<file path="src/rtl/egress_ptr_queue_pkg.sv">
// Shared constants and types for the per-port egress pointer queue.
// The switch top sizes every port instance from these values.
package egress_ptr_queue_pkg;

  localparam int EGQ_ADDR_W     = 12;
  localparam int EGQ_DEPTH      = 16;
  localparam int EGQ_DROP_CNT_W = 16;

  // Encodes the {push, pop} pair that decides each occupancy update.
  typedef enum logic [1:0] {
    OCC_HOLD = 2'b00,
    OCC_POP  = 2'b01,
    OCC_PUSH = 2'b10,
    OCC_BOTH = 2'b11
  } occ_op_e;

endpackage

</file>
<file path="src/rtl/egress_ptr_queue.sv">
// Per-port first-word-fall-through queue of frame start pointers.
// A push that finds the queue full is dropped and reported for buffer release.
module egress_ptr_queue
  import egress_ptr_queue_pkg::*;
#(
  parameter int ADDR_W     = EGQ_ADDR_W,
  parameter int DEPTH      = EGQ_DEPTH,
  parameter int DROP_CNT_W = EGQ_DROP_CNT_W
) (
  input  logic                         clk,
  input  logic                         rst,
  input  logic                         write_req_i,
  input  logic [ADDR_W-1:0]            start_ptr_i,
  output logic                         ptr_valid_o,
  output logic [ADDR_W-1:0]            ptr_o,
  input  logic                         ptr_ready_i,
  output logic                         full_o,
  output logic                         empty_o,
  output logic [$clog2(DEPTH+1)-1:0]   count_o,
  output logic                         drop_valid_o,
  output logic [ADDR_W-1:0]            drop_ptr_o,
  output logic [DROP_CNT_W-1:0]        drop_count_o
);

  localparam int PTR_W = $clog2(DEPTH);
  localparam int CNT_W = $clog2(DEPTH+1);

  function automatic logic [DROP_CNT_W-1:0] sat_inc(input logic [DROP_CNT_W-1:0] v);
    return (&v) ? v : v + DROP_CNT_W'(1);
  endfunction

  logic [ADDR_W-1:0] mem [DEPTH];
  logic [PTR_W-1:0]  wr_ptr;
  logic [PTR_W-1:0]  rd_ptr;
  logic [CNT_W-1:0]  count;
  logic              pop;
  logic              push;
  logic              drop;
  occ_op_e           occ_op;

  assign full_o      = (count == CNT_W'(DEPTH));
  assign empty_o     = (count == '0);
  assign count_o     = count;
  assign ptr_valid_o = !empty_o;
  assign ptr_o       = mem[rd_ptr];

  // A full queue still takes a push when the head leaves in the same cycle.
  assign pop    = ptr_valid_o & ptr_ready_i;
  assign push   = write_req_i & (!full_o | pop);
  assign drop   = write_req_i & full_o & !pop;
  assign occ_op = occ_op_e'({push, pop});

  // Storage stage: data only, never reset.
  always_ff @(posedge clk) begin
    if (push) begin
      mem[wr_ptr] <= start_ptr_i;
    end
  end

  // Control stage: pointers, occupancy and drop reporting.
  always_ff @(posedge clk) begin
    if (rst) begin
      wr_ptr       <= '0;
      rd_ptr       <= '0;
      count        <= '0;
      drop_valid_o <= 1'b0;
      drop_ptr_o   <= '0;
      drop_count_o <= '0;
    end else begin
      if (push) begin
        wr_ptr <= wr_ptr + PTR_W'(1);
      end
      if (pop) begin
        rd_ptr <= rd_ptr + PTR_W'(1);
      end
      case (occ_op)
        OCC_PUSH: count <= count + CNT_W'(1);
        OCC_POP:  count <= count - CNT_W'(1);
        default:  count <= count;
      endcase
      drop_valid_o <= drop;
      if (drop) begin
        drop_ptr_o   <= start_ptr_i;
        drop_count_o <= sat_inc(drop_count_o);
      end
    end
  end

endmodule

</file>
<file path="config.mk">
export PLATFORM = ihp-sg13g2
export DESIGN_NAME = egress_ptr_queue
export DESIGN_NICKNAME = d
export VERILOG_FILES = /design/src/rtl/egress_ptr_queue_pkg.sv /design/src/rtl/egress_ptr_queue.sv
export SDC_FILE = /design/constraint.sdc
export NUM_CORES = 1
export LEC_CHECK = 0
export ABC_CLOCK_PERIOD_IN_PS = 1350
export BUFFER_PORTS_ARGS = -buffer_cell sg13g2_buf_4
export CORE_MARGIN = 25
export CORE_UTILIZATION = 25
export DETAILED_ROUTE_END_ITERATION = 16
export PLACE_DENSITY = 0.46
export SETUP_SLACK_MARGIN = 0.05
export SYNTH_ARGS = -nofsm -noshare
export SYNTH_HDL_FRONTEND = slang
export SYNTH_SLANG_ARGS = --single-unit
</file>
<file path="constraint.sdc">
create_clock -name clk -period 1.35 [get_ports clk]
set_input_delay 0.27 -clock clk [delete_from_list [all_inputs] [get_ports clk]]
set_output_delay 0.27 -clock clk [all_outputs]
set_load 0.05 [all_outputs]
</file>
Word-level counts from Yosys, hierarchy flattened
Memory sizes are Yosys's and may differ from the RTL's. A register that Yosys moved wholly into a read port is not among the register bits.
Index checks and enable logic that the tools add are counted.
Cells by class
  add/subtract/negate cells: 5
  equal/unequal tests: 3
  mux-type cells: 5
  bitwise operators: 6
  reduce and logical (&&, ||, !) cells: 7
Operators by type and width (count)
  adder 16 x 1 -> 16 bit (second input constant): 1
  AND reduction 16 bit: 1
  one-hot mux 5 bit (2 select lines): 1
  adder 4 x 1 -> 4 bit (second input constant): 2
  2-to-1 mux 4 bit: 2
  adder 5 x 1 -> 5 bit (second input constant): 1
  == test 5 bit (second input constant): 1
  zero test 5 bit: 1
  subtractor 5 x 1 -> 5 bit (second input constant): 1
  AND 1 bit: 4
  zero test 1 bit: 3
  == test 2 x 1 -> 1 bit (second input constant): 1
  == test 2 bit (second input constant): 1
  2-to-1 mux 1 bit: 2
  AND reduction 2 bit: 1
  nonzero test 2 bit: 1
  inverter 1 bit: 1
  OR 1 bit: 1
Storage, ports and cells
  register bits after elaboration: 42
  memory bits (writable): 192
  output and inout port bits: 49
  memories: 1
Memory list
  mem: words 16, bits a word 12, read ports 1, clocked after Yosys merged registers in 1, write ports 1, line egress_ptr_queue.sv:32  | logic [ADDR_W-1:0] mem [DEPTH];

Longest topological paths before layout
Gate-level depths: netlist (run 1).
  depth after elaboration: 7
  mapped depth: 9
  depth with buffers taken out: 6

Worst setup path after synthesis (run 1)
No wires, ideal clock.
  kind: flip-flop to flip-flop
  from: reg count[0], in the netlist count_o[0]
  to: reg count[1], in the netlist count_o[1]
  setup time: 124 ps
  data arrival time: 1809 ps
  data required time: 1226 ps
  slack: -583 ps
  cell stages (with the launch flop): 9
  cell sequence: dfrbpq_1 buf_8 or4_2 buf_8 nor2_1 inv_1 a22oi_1 xor2_1 nor2_1
Between the ends
  cells in the longest elaborated chain, start to end: 7
  elaborated cells between the ends (all ways): 13
  classes of those cells: 2 x add/sub; 3 x eq/ne; 1 x mux; 3 x bitwise; 4 x reduce/logical
RTL lines
  from (decl): line egress_ptr_queue.sv:35  | logic [CNT_W-1:0] count;
  from (signal assigned): line egress_ptr_queue.sv:77  | OCC_PUSH: count <= count + CNT_W'(1);
  from (signal assigned): line egress_ptr_queue.sv:78  | OCC_POP: count <= count - CNT_W'(1);
  from (signal assigned): line egress_ptr_queue.sv:79  | default: count <= count;
  zero test 5 bit *: line egress_ptr_queue.sv:42  | assign empty_o = (count == '0);
  via empty_o: line egress_ptr_queue.sv:18  | output logic empty_o,
  zero test 1 bit *: line egress_ptr_queue.sv:44  | assign ptr_valid_o = !empty_o;
  via ptr_valid_o: line egress_ptr_queue.sv:14  | output logic ptr_valid_o,
  AND 1 bit *: line egress_ptr_queue.sv:48  | assign pop = ptr_valid_o & ptr_ready_i;
  OR 1 bit: line egress_ptr_queue.sv:49  | assign push = write_req_i & (!full_o | pop);
  AND 1 bit: line egress_ptr_queue.sv:49
  == test 2 x 1 -> 1 bit or == test 2 bit (tied branches): line egress_ptr_queue.sv:76  | case (occ_op)
  one-hot mux 5 bit (2 select lines) or nonzero test 2 bit (tied branches)
Mark *: on every way through the listed nets, which the timed path passes. The rest lies on a longest branch.
A chain may end at the register's enable or synchronous reset.

==> run metrics, run 1 <==
Syn Inst Count=between 800 and 900; mapped cell area=0.02031 mm²; VDD IR max=about 10 mV; biggest fanout along the worst timing path=7; Via density=about 5.5; post-DP HPWL=roughly 30000 µm; Arr. time, crit path=1.30 ns; antenna violations before repair=0; Ys Warns=1; Port Buffers=64; WL Metal2=roughly 21000 µm; RSZ-0062 raised after global routing=yes; Max-Cap Viols=0; largest net degree at the start of global routing=9; setup slack, reg-to-reg=-0.04 ns; CTS tree=built; final setup fails=between 70 and 80; Initial Util=between 20% and 30%; Clock Skews=0.007167 ns; Pleak=3551 nW; ratio of cells with drive above 1 in the final layout=approximately 22%; CTS root buf=buf_16; Slew Viols, Final=0; setup tns final=-3.282 ns; Die ar.=0.1122 mm²; Max clock buf depth=3; row count=75; Inst Count DP=1162; remaining global-route overflow=0; Worst-Skew Late Latency=between 0.2 and 0.3 ns; area of the core=0.08056 mm²; Worst Path Class, Setup=flip-flop to output port; FF/Latch Area=0.01167 mm²; Metal3 Routed Length=between 15000 and 20000 µm; die width=~340 µm; Worst-path clk slew=about 0.03 ns; CP startpoint kind=flip-flop; worst hold path type=primary input to flip-flop; number of max-fanout violations in the final report=0; Tapcells=0; Final Hold Violating Endpoints=0; clock sinks=between 200 and 250; n_diodes=0; GPL Wtd Cong=around 0.48; Worst R2R Start=count_o[1]; top layer in use=Metal4; Worst-Margin Slew=~0.25 ns; status=finished, violations left; Placed Instance Area=~0.024 mm²; failing checks=negative setup slack; post-route ant nets=0; PwrDens=roughly 800 mW/mm²; Finished Cell Area=0.02689 mm²; Multi-input gate area=approximately 0.0077 mm²; Worst Hold Launch=rst; drt total wl=a little over 40000 µm; Synth Register Bits=238; drc violations=0; Pwr Total=approximately 21 mW; Top Ports=65; fillers=about 5100; Final Non-Filler Cells=~1300; DR vias=6888; H-tree levels=3; syn avg cell area=~25 µm²; pre-CTS setup slack=-0.09919 ns; All-Layer GR Usage=~4.7%; fmax=roughly 640 MHz; Yosys cell types=37; fin crit share=116.6%; first-pass GRT wire length=59360 µm; Avg WL per Cell=32.26 µm; NumNets Final=1265; Slew headroom=roughly 90%; register area share after synthesis=around 57%; final setup margin=-0.2239 ns; DR iter-0 viols=around 190; die height=roughly 340 µm; DRT Pass-1 Iters=4; Tmin final=between 1.5 and 2 ns; P&R area growth vs syn=32.37%; CP required=1.08 ns; total CTS buffers=39; vias in the first global route=around 7700; CP Capture Type=output port; routed wl Metal4=~55 µm
[final timing paths]
| kind | cells past startpoint | end |
|---|---|---|
| max | 6 | ptr_o[3] |
| min | 2 | drop_count_o[5] |
| max reg2reg | 8 | mem[9][5] |
| min reg2reg | 2 | drop_ptr_o[1] |
[flip-flops by register name (all words and copies together) (netlist names), named ones only]
| register | count |
|---|---|
| drop_count_o | 16 |
| count_o | 5 |
| rd_ptr | 4 |
| drop_valid_o | 1 |
| mem | 192 |
| drop_ptr_o | 12 |
| wr_ptr | 4 |
[cell usage in the layout (no fill, tap or decap), drive strengths merged]
master	Yosys	layout
nor3	17	17
nand2b	2	2
nand2	51	51
nand4	6	6
buf	82	292
nor2	33	33
xnor2	6	6
nand3b	1	1
and3	4	4
and2	6	6
or2	1	1
nand3	12	12
or3	2	2
mux4	48	48
xor2	8	8
o21ai	7	7
inv	11	12
nor4	8	8
a21oi	26	26
a22oi	25	25
or4	1	1
mux2	194	194
tiehi	1	238
a221oi	2	2
nor2b	10	10
dfrbpq	238	238
[Yosys cell counts, drive strengths merged]
cell type,instances,area share (%)
mux4,48,9.0
mux2,194,17
nand2,51,1.9
o21ai,7,0.31
nand4,6,0.32
inv,11,0.30
and2,6,0.27
or2,1,0.045
a221oi,2,0.14
nand3,12,0.54
buf,82,4.7
or3,2,0.13
nor3,17,0.97
nor2,33,1.3
or4,1,0.080
xor2,8,0.57
tiehi,1,0.036
dfrbpq,238,57
a21oi,26,1.2
and3,4,0.25
nand2b,2,0.12
nor4,8,0.70
a22oi,25,1.3
xnor2,6,0.43
nor2b,10,0.45
nand3b,1,0.063
[metal layers]
layer,track usage [%],up-vias
Metal1,-,3793
Metal2,10.80,3089
Metal3,8.179,6
Metal4,0,0
Metal5,0,-
[worst max-delay path, cell delays in order (launching register included)]
cell	delay, ns
dfrbpq_1	0.18
buf_8	0.11
buf_8	0.09
mux4_1	0.24
a22oi_1	0.19
nand2_2	0.12
buf_8	0.11
[final cells by class]
type	count	share of cell area, %
flip-flops and latches	238	43.40
multi-input cells	470	28.76
repair buffers	251	14.21
clock buffers	41	6.917
tie cells	238	6.425
inverters	11	0.2632
clock inverters	1	0.02699
[through the flow]
step / hold slack [ns] / utilization, %
after floorplan: 0.2985 / -
after global placement: 0.2900 / 29.71
after detailed placement: 0.2965 / 29.71
after CTS: 0.1449 / 32.70
after global routing: 0.1439 / 33.37
final: 0.1866 / 33.37
[cell families after synthesis]
| family | synth area share [%] |
|---|---|
| muxes | 26.45 |
| DFF | 57.41 |
| and+or+nand+nor | 7.111 |
| buffers and inverters | 5.039 |
| AOI/OAI and AO/OA | 2.952 |
| xor gates and xnor gates | 1.001 |
| other | 0.03574 |
[power breakdown]
group | internal (mW) | switching [mW] | total [mW]
Combinational | 2.33 | 1.79 | 4.13
Sequential | 10.3 | 0.218 | 10.5
Clock | 4.42 | 2.22 | 6.65
[what timing repair did]
action / in CTS / in global routing
setup buffers: 28 / 24
pin swaps: 25 / 28
setup endpoints to repair: 138 / 231
hold buffers: 0 / 0
gates resized for setup: 39 / 44
Note: power is estimated with default switching activity, not from simulation.
==> run 2: changes to the inputs <==
--- a/config.mk
+++ b/config.mk
@@ -9,6 +9,7 @@
 export BUFFER_PORTS_ARGS = -buffer_cell sg13g2_buf_4
 export CORE_MARGIN = 25
 export CORE_UTILIZATION = 25
+export CTS_CLUSTER_DIAMETER = 100
 export DETAILED_ROUTE_END_ITERATION = 16
 export PLACE_DENSITY = 0.46
 export SETUP_SLACK_MARGIN = 0.05
==> constraint.sdc (replaced) <==
create_clock -name clk -period 1.35 [get_ports clk]
set_input_delay 0.27 -clock clk [delete_from_list [all_inputs] [get_ports clk]]
set_output_delay 0.27 -clock clk [all_outputs]
set_load 0.005 [all_outputs]
==> run 2 against run 1 <==
Compared with the run above:
- the run still ends with negative setup slack unresolved
- setup slack improved by 0.0088 ns
- routed wire length increased by 0.98%
- critical path depth is 1 higher
- via count rose by 0.55%
- hold slack got worse by 0.011 ns
- register-to-register slack better by 0.02 ns
- critical endpoint is now ptr_o[8]
- largest power group unchanged
==> run metrics, run 2 (same netlist as run 1, synthesis figures left out) <==
VDD IR max=7.547 mV (-26%); Initial Util=25.21% (unchanged); row count=75 (unchanged); CP startpoint kind=flip-flop; Arr. time, crit path=1.30 ns (about the same); die width=335.0 µm (unchanged); Slew Viols, Final=0 (unchanged); vias in the first global route=7858 (+2.3%); drc violations=0 (unchanged); Most flops, register=mem; Pleak=3559 nW (+0.24%); ratio of cells with drive above 1 in the final layout=23.22% (+1.3 points); Worst Path Class, Setup=flip-flop to output port; Slew headroom=90.08% (about the same); crit-path cells=buf_8 -> buf_16 -> mux4_1 -> a22oi_1 -> buf_2 -> nand2_2 -> buf_4; CP required=1.08 ns (about the same); Die ar.=0.1122 mm² (unchanged); post-DP HPWL=30430 µm (+2.5%); Top Registers=mem (192), drop_count_o (16), drop_ptr_o (12); commonest cells after routing, fill and taps aside=tiehi, dfrbpq_1, mux2_1; DRT Pass-1 Iters=4 (unchanged); Min Hold Slack=0.1759 ns (-0.01061 ns); number of max-fanout violations in the final report=0 (unchanged); Avg WL per Cell=32.60 µm (+1.1%); max reg flops=192 (unchanged); NumNets Final=1264 (-0.079%); CTS root buf=buf_16; Max clock buf depth=3 (unchanged); RSZ-0062 raised after global routing=yes; n_diodes=0 (unchanged); Worst-Margin Slew=0.2487 ns (-0.001204 ns); PwrDens=768.1 mW/mm² (-3.0%); P&R area growth vs syn=32.24%; pre-CTS setup slack=-0.05351 ns (+0.04568 ns); Worst-Skew Late Latency=0.26 ns (about the same); commonest non-fill, non-tap cell in the layout=tiehi; worst hold path type=primary input to flip-flop; DR iter-0 viols=236 (+25%); CP max stage cell=mux4_1; die height=335.0 µm (unchanged); CP top delay family=buffers and inverters; Final Hold Violating Endpoints=0 (unchanged); setup tns final=-2.121 ns (+1.161 ns); CP Capture Type=output port; final setup fails=20 (-73%); fmax=638.9 MHz (+0.56%); failing checks=negative setup slack; final setup margin=-0.2152 ns (+0.008787 ns); status=finished, violations left; fin crit share=115.9% (-0.65 points); Tapcells=0 (unchanged); area of the core=0.08056 mm² (unchanged); total CTS buffers=39 (unchanged); remaining global-route overflow=0 (unchanged); Clock Skews=0.004606 ns (-0.002562 ns); Tmin final=1.565 ns (-0.008787 ns); clock sinks=238 (unchanged); Max-Cap Viols=0 (unchanged); first-pass GRT wire length=60060 µm (+1.2%); CTS tree=built; drt total wl=40720 µm (+0.98%); H-tree levels=3 (unchanged); GPL Wtd Cong=0.4835 (about the same); antenna violations before repair=0 (unchanged); post-route ant nets=0 (unchanged); Top Ports=65 (unchanged); largest net degree at the start of global routing=9 (unchanged); All-Layer GR Usage=4.759% (+0.071 points); Crit path buffers/inverters=4 (+1); Worst-path clk slew=0.03 ns (about the same); Crit path largest cell delay=0.25 ns (about the same); Port Buffers=64 (unchanged); DR vias=6926 (+0.55%); Via density=5.545 (+0.63%); biggest fanout along the worst timing path=6 (-1)
-- run 2: cell count changes in the layout (fill, tap and decap cells not counted), moves of 5 or more --
cell and change:
buf_8 -8, a21oi_2 +9, nand2_2 +5, nand2_1 -5, buf_4 +9, a21oi_1 -9
-- run 2: timing repair --
| item | CTS | global route |
|---|---|---|
| endpoints found under the setup margin | 96 | 221 |
| gates resized for setup | 35 | 69 |
| setup buffers | 17 | 23 |
| hold buffers | 0 | 0 |
| pin swaps | 19 | 45 |
-- run 2: stage by stage --
stage / total power [mW] / util [%] / cells / cell area (µm²)
6_report: 20.63 / 33.34 / 1249 / 26860
5_1_grt: 21.33 / 33.34 / 1249 / 26860
4_1_cts: 20.64 / 32.49 / 1227 / 26170
3_5_place_dp: 13.65 / 29.71 / 1168 / 23930
3_3_place_gp: 13.65 / 29.71 / 1168 / 23930
2_1_floorplan: 12.38 / - / 1039 / 22060
-- run 2: final timing paths --
check,from,end,slack (ns),cells after the start
worst min register to register,drop_ptr_o[1],drop_ptr_o[1],0.30,2
worst max-delay path,flip-flop,ptr_o[8],-0.22,7
worst max register to register,count_o[1],drop_count_o[12],-0.02,9
worst min-delay path,rst,drop_count_o[4],0.18,2
-- run 2: metal layers --
| layer | track usage, % | part of all wire, % | wire, µm |
|---|---|---|---|
| Metal2 | 10.73 | 52 | 21090 |
| Metal3 | 8.488 | 48 | 19510 |
| Metal4 | 0 | 0.29 | 117 |
| Metal5 | 0 | 0 | 0 |
-- run 2: where the power goes --
group          total, mW  switching, mW  internal [mW]
combinational       3.48           1.31           2.17
sequential          10.5          0.208           10.3
clock               6.65           2.22           4.42
-- run 2: final cells by class --
type	count	area, µm²
clock buffers	41	1860
clock inverters	1	7.258
fillers	5043	53700
inverters	11	67.13
multi-input cells	470	7822
flip-flops and latches	238	11670
tie cells	238	1727
repair buffers	250	3709
==> run 3: changes to the inputs <==
--- a/config.mk
+++ b/config.mk
@@ -5,6 +5,7 @@
 export SDC_FILE = /design/constraint.sdc
 export NUM_CORES = 1
 export LEC_CHECK = 0
+export ABC_AREA = 1
 export ABC_CLOCK_PERIOD_IN_PS = 1350
 export BUFFER_PORTS_ARGS = -buffer_cell sg13g2_buf_4
 export CORE_MARGIN = 25
==> run 3 against run 2 <==
Compared with the run above:
- the run still ends with negative setup slack unresolved
- critical path depth up 2
- flip-flop and latch count unchanged
- register-to-register slack worse by 0.17 ns
- core utilization up 5.5 points
- synthesized area up 1.0%
- non-clock buffer count up 139
- via count up 46%
- combinational power up 6.0%
- fmax up 0.76%
- setup slack better by 0.012 ns
- sequential share of layout area down 6.3 points
==> run metrics, run 3 <==
largest net degree at the start of global routing=9 (unchanged); pre-CTS setup slack=-0.2143 ns (-0.1608 ns); first-pass GRT wire length=73380 µm (+22%); post-DP HPWL=36780 µm (+21%); Worst R2R Start=drop_count_o[1]; Synth area leader=dfrbpq_1; remaining global-route overflow=0 (unchanged); Arr. time, crit path=1.28 ns (-0.02 ns); RSZ-0062 raised after global routing=yes; Die ar.=0.1132 mm² (+0.88%); Min Hold Slack=0.1698 ns (-0.006166 ns); VDD IR max=13.36 mV (+77%); Top Registers=mem (192), drop_count_o (16), drop_ptr_o (12); commonest cells after routing, fill and taps aside=o21ai_1, tiehi, dfrbpq_1; Tapcells=0 (unchanged); fin crit share=115.1% (-0.87 points); CP startpoint kind=flip-flop; DR iter-0 viols=299 (+27%); reg2reg end=drop_count_o[3]; failing checks=negative setup slack; CP Capture Type=output port; Ys Warns=1 (unchanged); post-route ant nets=0 (unchanged); Tmin final=1.553 ns (-0.01175 ns); Pleak=3330 nW (-6.4%); die height=336.5 µm (+0.44%); Worst-path clk slew=0.02 ns (about the same); Most flops, register=mem; die width=336.5 µm (+0.44%); Main synth FF type=dfrbpq_1; biggest fanout along the worst timing path=8 (+2); final setup margin=-0.2034 ns (+0.01175 ns); row count=75 (unchanged); R2R cell count=16 (+7); NumNets Final=1914 (+51%); Yosys cell types=20 (-46%); P&R area growth vs syn=53.34%; CTS root buf=buf_16; max reg flops=192 (unchanged); CTS tree=built; syn avg cell area=15.49 µm² (-39%); worst hold path type=primary input to flip-flop; All-Layer GR Usage=5.633% (+0.87 points); Initial Util=25.34% (+0.13 points); H-tree levels=3 (unchanged); Crit path buffers/inverters=4 (unchanged); DRT Pass-1 Iters=4 (unchanged); drc violations=0 (unchanged); Worst-Margin Slew=0.3577 ns (+0.1090 ns); Max clock buf depth=3 (unchanged); register area share after synthesis=56.82% (-0.59 points); Worst Path Class, Setup=flip-flop to output port; Clock Skews=0.005574 ns (+0.0009678 ns); Via density=5.308 (-4.3%); vias in the first global route=10539 (+34%); Hold EP=drop_count_o[14]; crit-path cells=buf_2 -> buf_8 -> buf_16 -> a21oi_2 -> o21ai_1 -> nand3_1 -> nand3_1 -> nand2_2 -> buf_8; Crit path largest cell delay=0.23 ns (-0.02 ns); total CTS buffers=40 (+2.6%); number of max-fanout violations in the final report=0 (unchanged); Port Buffers=64 (unchanged); Slew Viols, Final=0 (unchanged); Hold-fix buffers, CTS=0 (unchanged); clock sinks=238 (unchanged); Hold Crit Depth=2 (unchanged); CP max stage cell=dfrbpq_2; final setup fails=36 (+80%); antenna violations before repair=0 (unchanged); Avg WL per Cell=26.09 µm (-20%); CP required=1.08 ns (about the same); Synth Register Bits=238 (unchanged); Synth area leaders=dfrbpq_1, o21ai_1, nand2_1, a21oi_1, nand3_1; PwrDens=677.4 mW/mm² (-12%); ratio of cells with drive above 1 in the final layout=28.98% (+5.8 points); DR vias=10090 (+46%); commonest non-fill, non-tap cell in the layout=o21ai_1; commonest cells in the netlist=o21ai_1, nand2_1, dfrbpq_1, inv_1, a21oi_1; Synth top area share=56.82% (-0.59 points); CP top delay family=simple AND/OR/NAND/NOR gates; Max-Cap Viols=0 (unchanged); fillers=5078 (+0.69%); Final Hold Violating Endpoints=0 (unchanged); Worst-Skew Late Latency=0.26 ns (about the same); Syn Inst Count=1325 (+65%); drt total wl=49600 µm (+22%); status=finished, violations left; Slew headroom=85.73% (-4.3 points); fmax=643.7 MHz (+0.76%); mapped cell area=0.02052 mm² (+1.0%); area of the core=0.08097 mm² (+0.51%); GPL Wtd Cong=0.4952 (+2.4%); top-count cell post-synth=o21ai_1; n_diodes=0 (unchanged); Worst Hold Launch=rst; Top Ports=65 (unchanged); setup slack, reg-to-reg=-0.19 ns (-0.17 ns)
## run 3: where the power goes
part	internal, mW	switching [mW]
combinational	1.91	1.79
sequential	10.5	0.301
clock	4.49	2.30
## run 3: cells by family (layout without fill, tap and decap cells)
group	Yosys count	in the layout	share of synthesized area, %
XOR/XNOR	11	11	0.7781
other	1	238	0.03537
AO/OA/AOI/OAI	405	405	17.92
flip-flops	238	238	56.82
AND/OR/NAND/NOR	451	451	17.70
buffers and inverters	219	558	6.746
## run 3: area by class of cell
class,count,area (µm²),share of cell area [%]
clock inverters,3,23.59,0.07496
repair buffers,389,7163,22.76
flip-flops and latches,238,11680,37.10
clock buffers,42,1883,5.985
tie cells,238,1727,5.489
multi-input cells,867,8274,26.29
inverters,124,720.3,2.289
## run 3: layer usage
metal | track usage, % | wire, µm | vias up
Metal1 | - | - | 5500
Metal2 | 12.43 | 25260 | 4508
Metal3 | 10.26 | 23920 | 82
Metal4 | 0 | 415 | 0
Metal5 | 0 | 0 | -
## run 3: through the flow
stage	std cells	TNS, ns	power, mW	cell area (µm²)	utilization (%)
3_3_place_gp	1778	-2.656	13.79	25720	31.77
5_1_grt	1901	-13.52	22.14	31470	38.86
4_1_cts	1858	-4.274	21.08	28710	35.45
6_report	1901	-4.457	21.32	31470	38.86
3_5_place_dp	1779	-6.069	13.82	25730	31.78
2_1_floorplan	1562	-2.733	12.18	22310	-
## run 3: how the worst max path moves through the flow
stage	slack (ns)	end	cells after the start	start
after floorplan	-0.22	drop_count_o[12]	12	drop_count_o[1]
after global placement	-0.12	ptr_o[6]	9	flip-flop
after detailed placement	-0.21	mem[1][11]	11	ptr_ready_i
after CTS	-0.24	ptr_o[8]	8	flip-flop
after global routing	-0.35	drop_count_o[1]	12	drop_count_o[3]
final	-0.20	ptr_o[3]	9	flip-flop
## run 3: timing repair
item / CTS / global route
setup endpoints to repair: 161 / 219
setup buffers: 35 / 49
cloned: 0 / 0
pin swaps: 58 / 60
resized for setup: 119 / 322
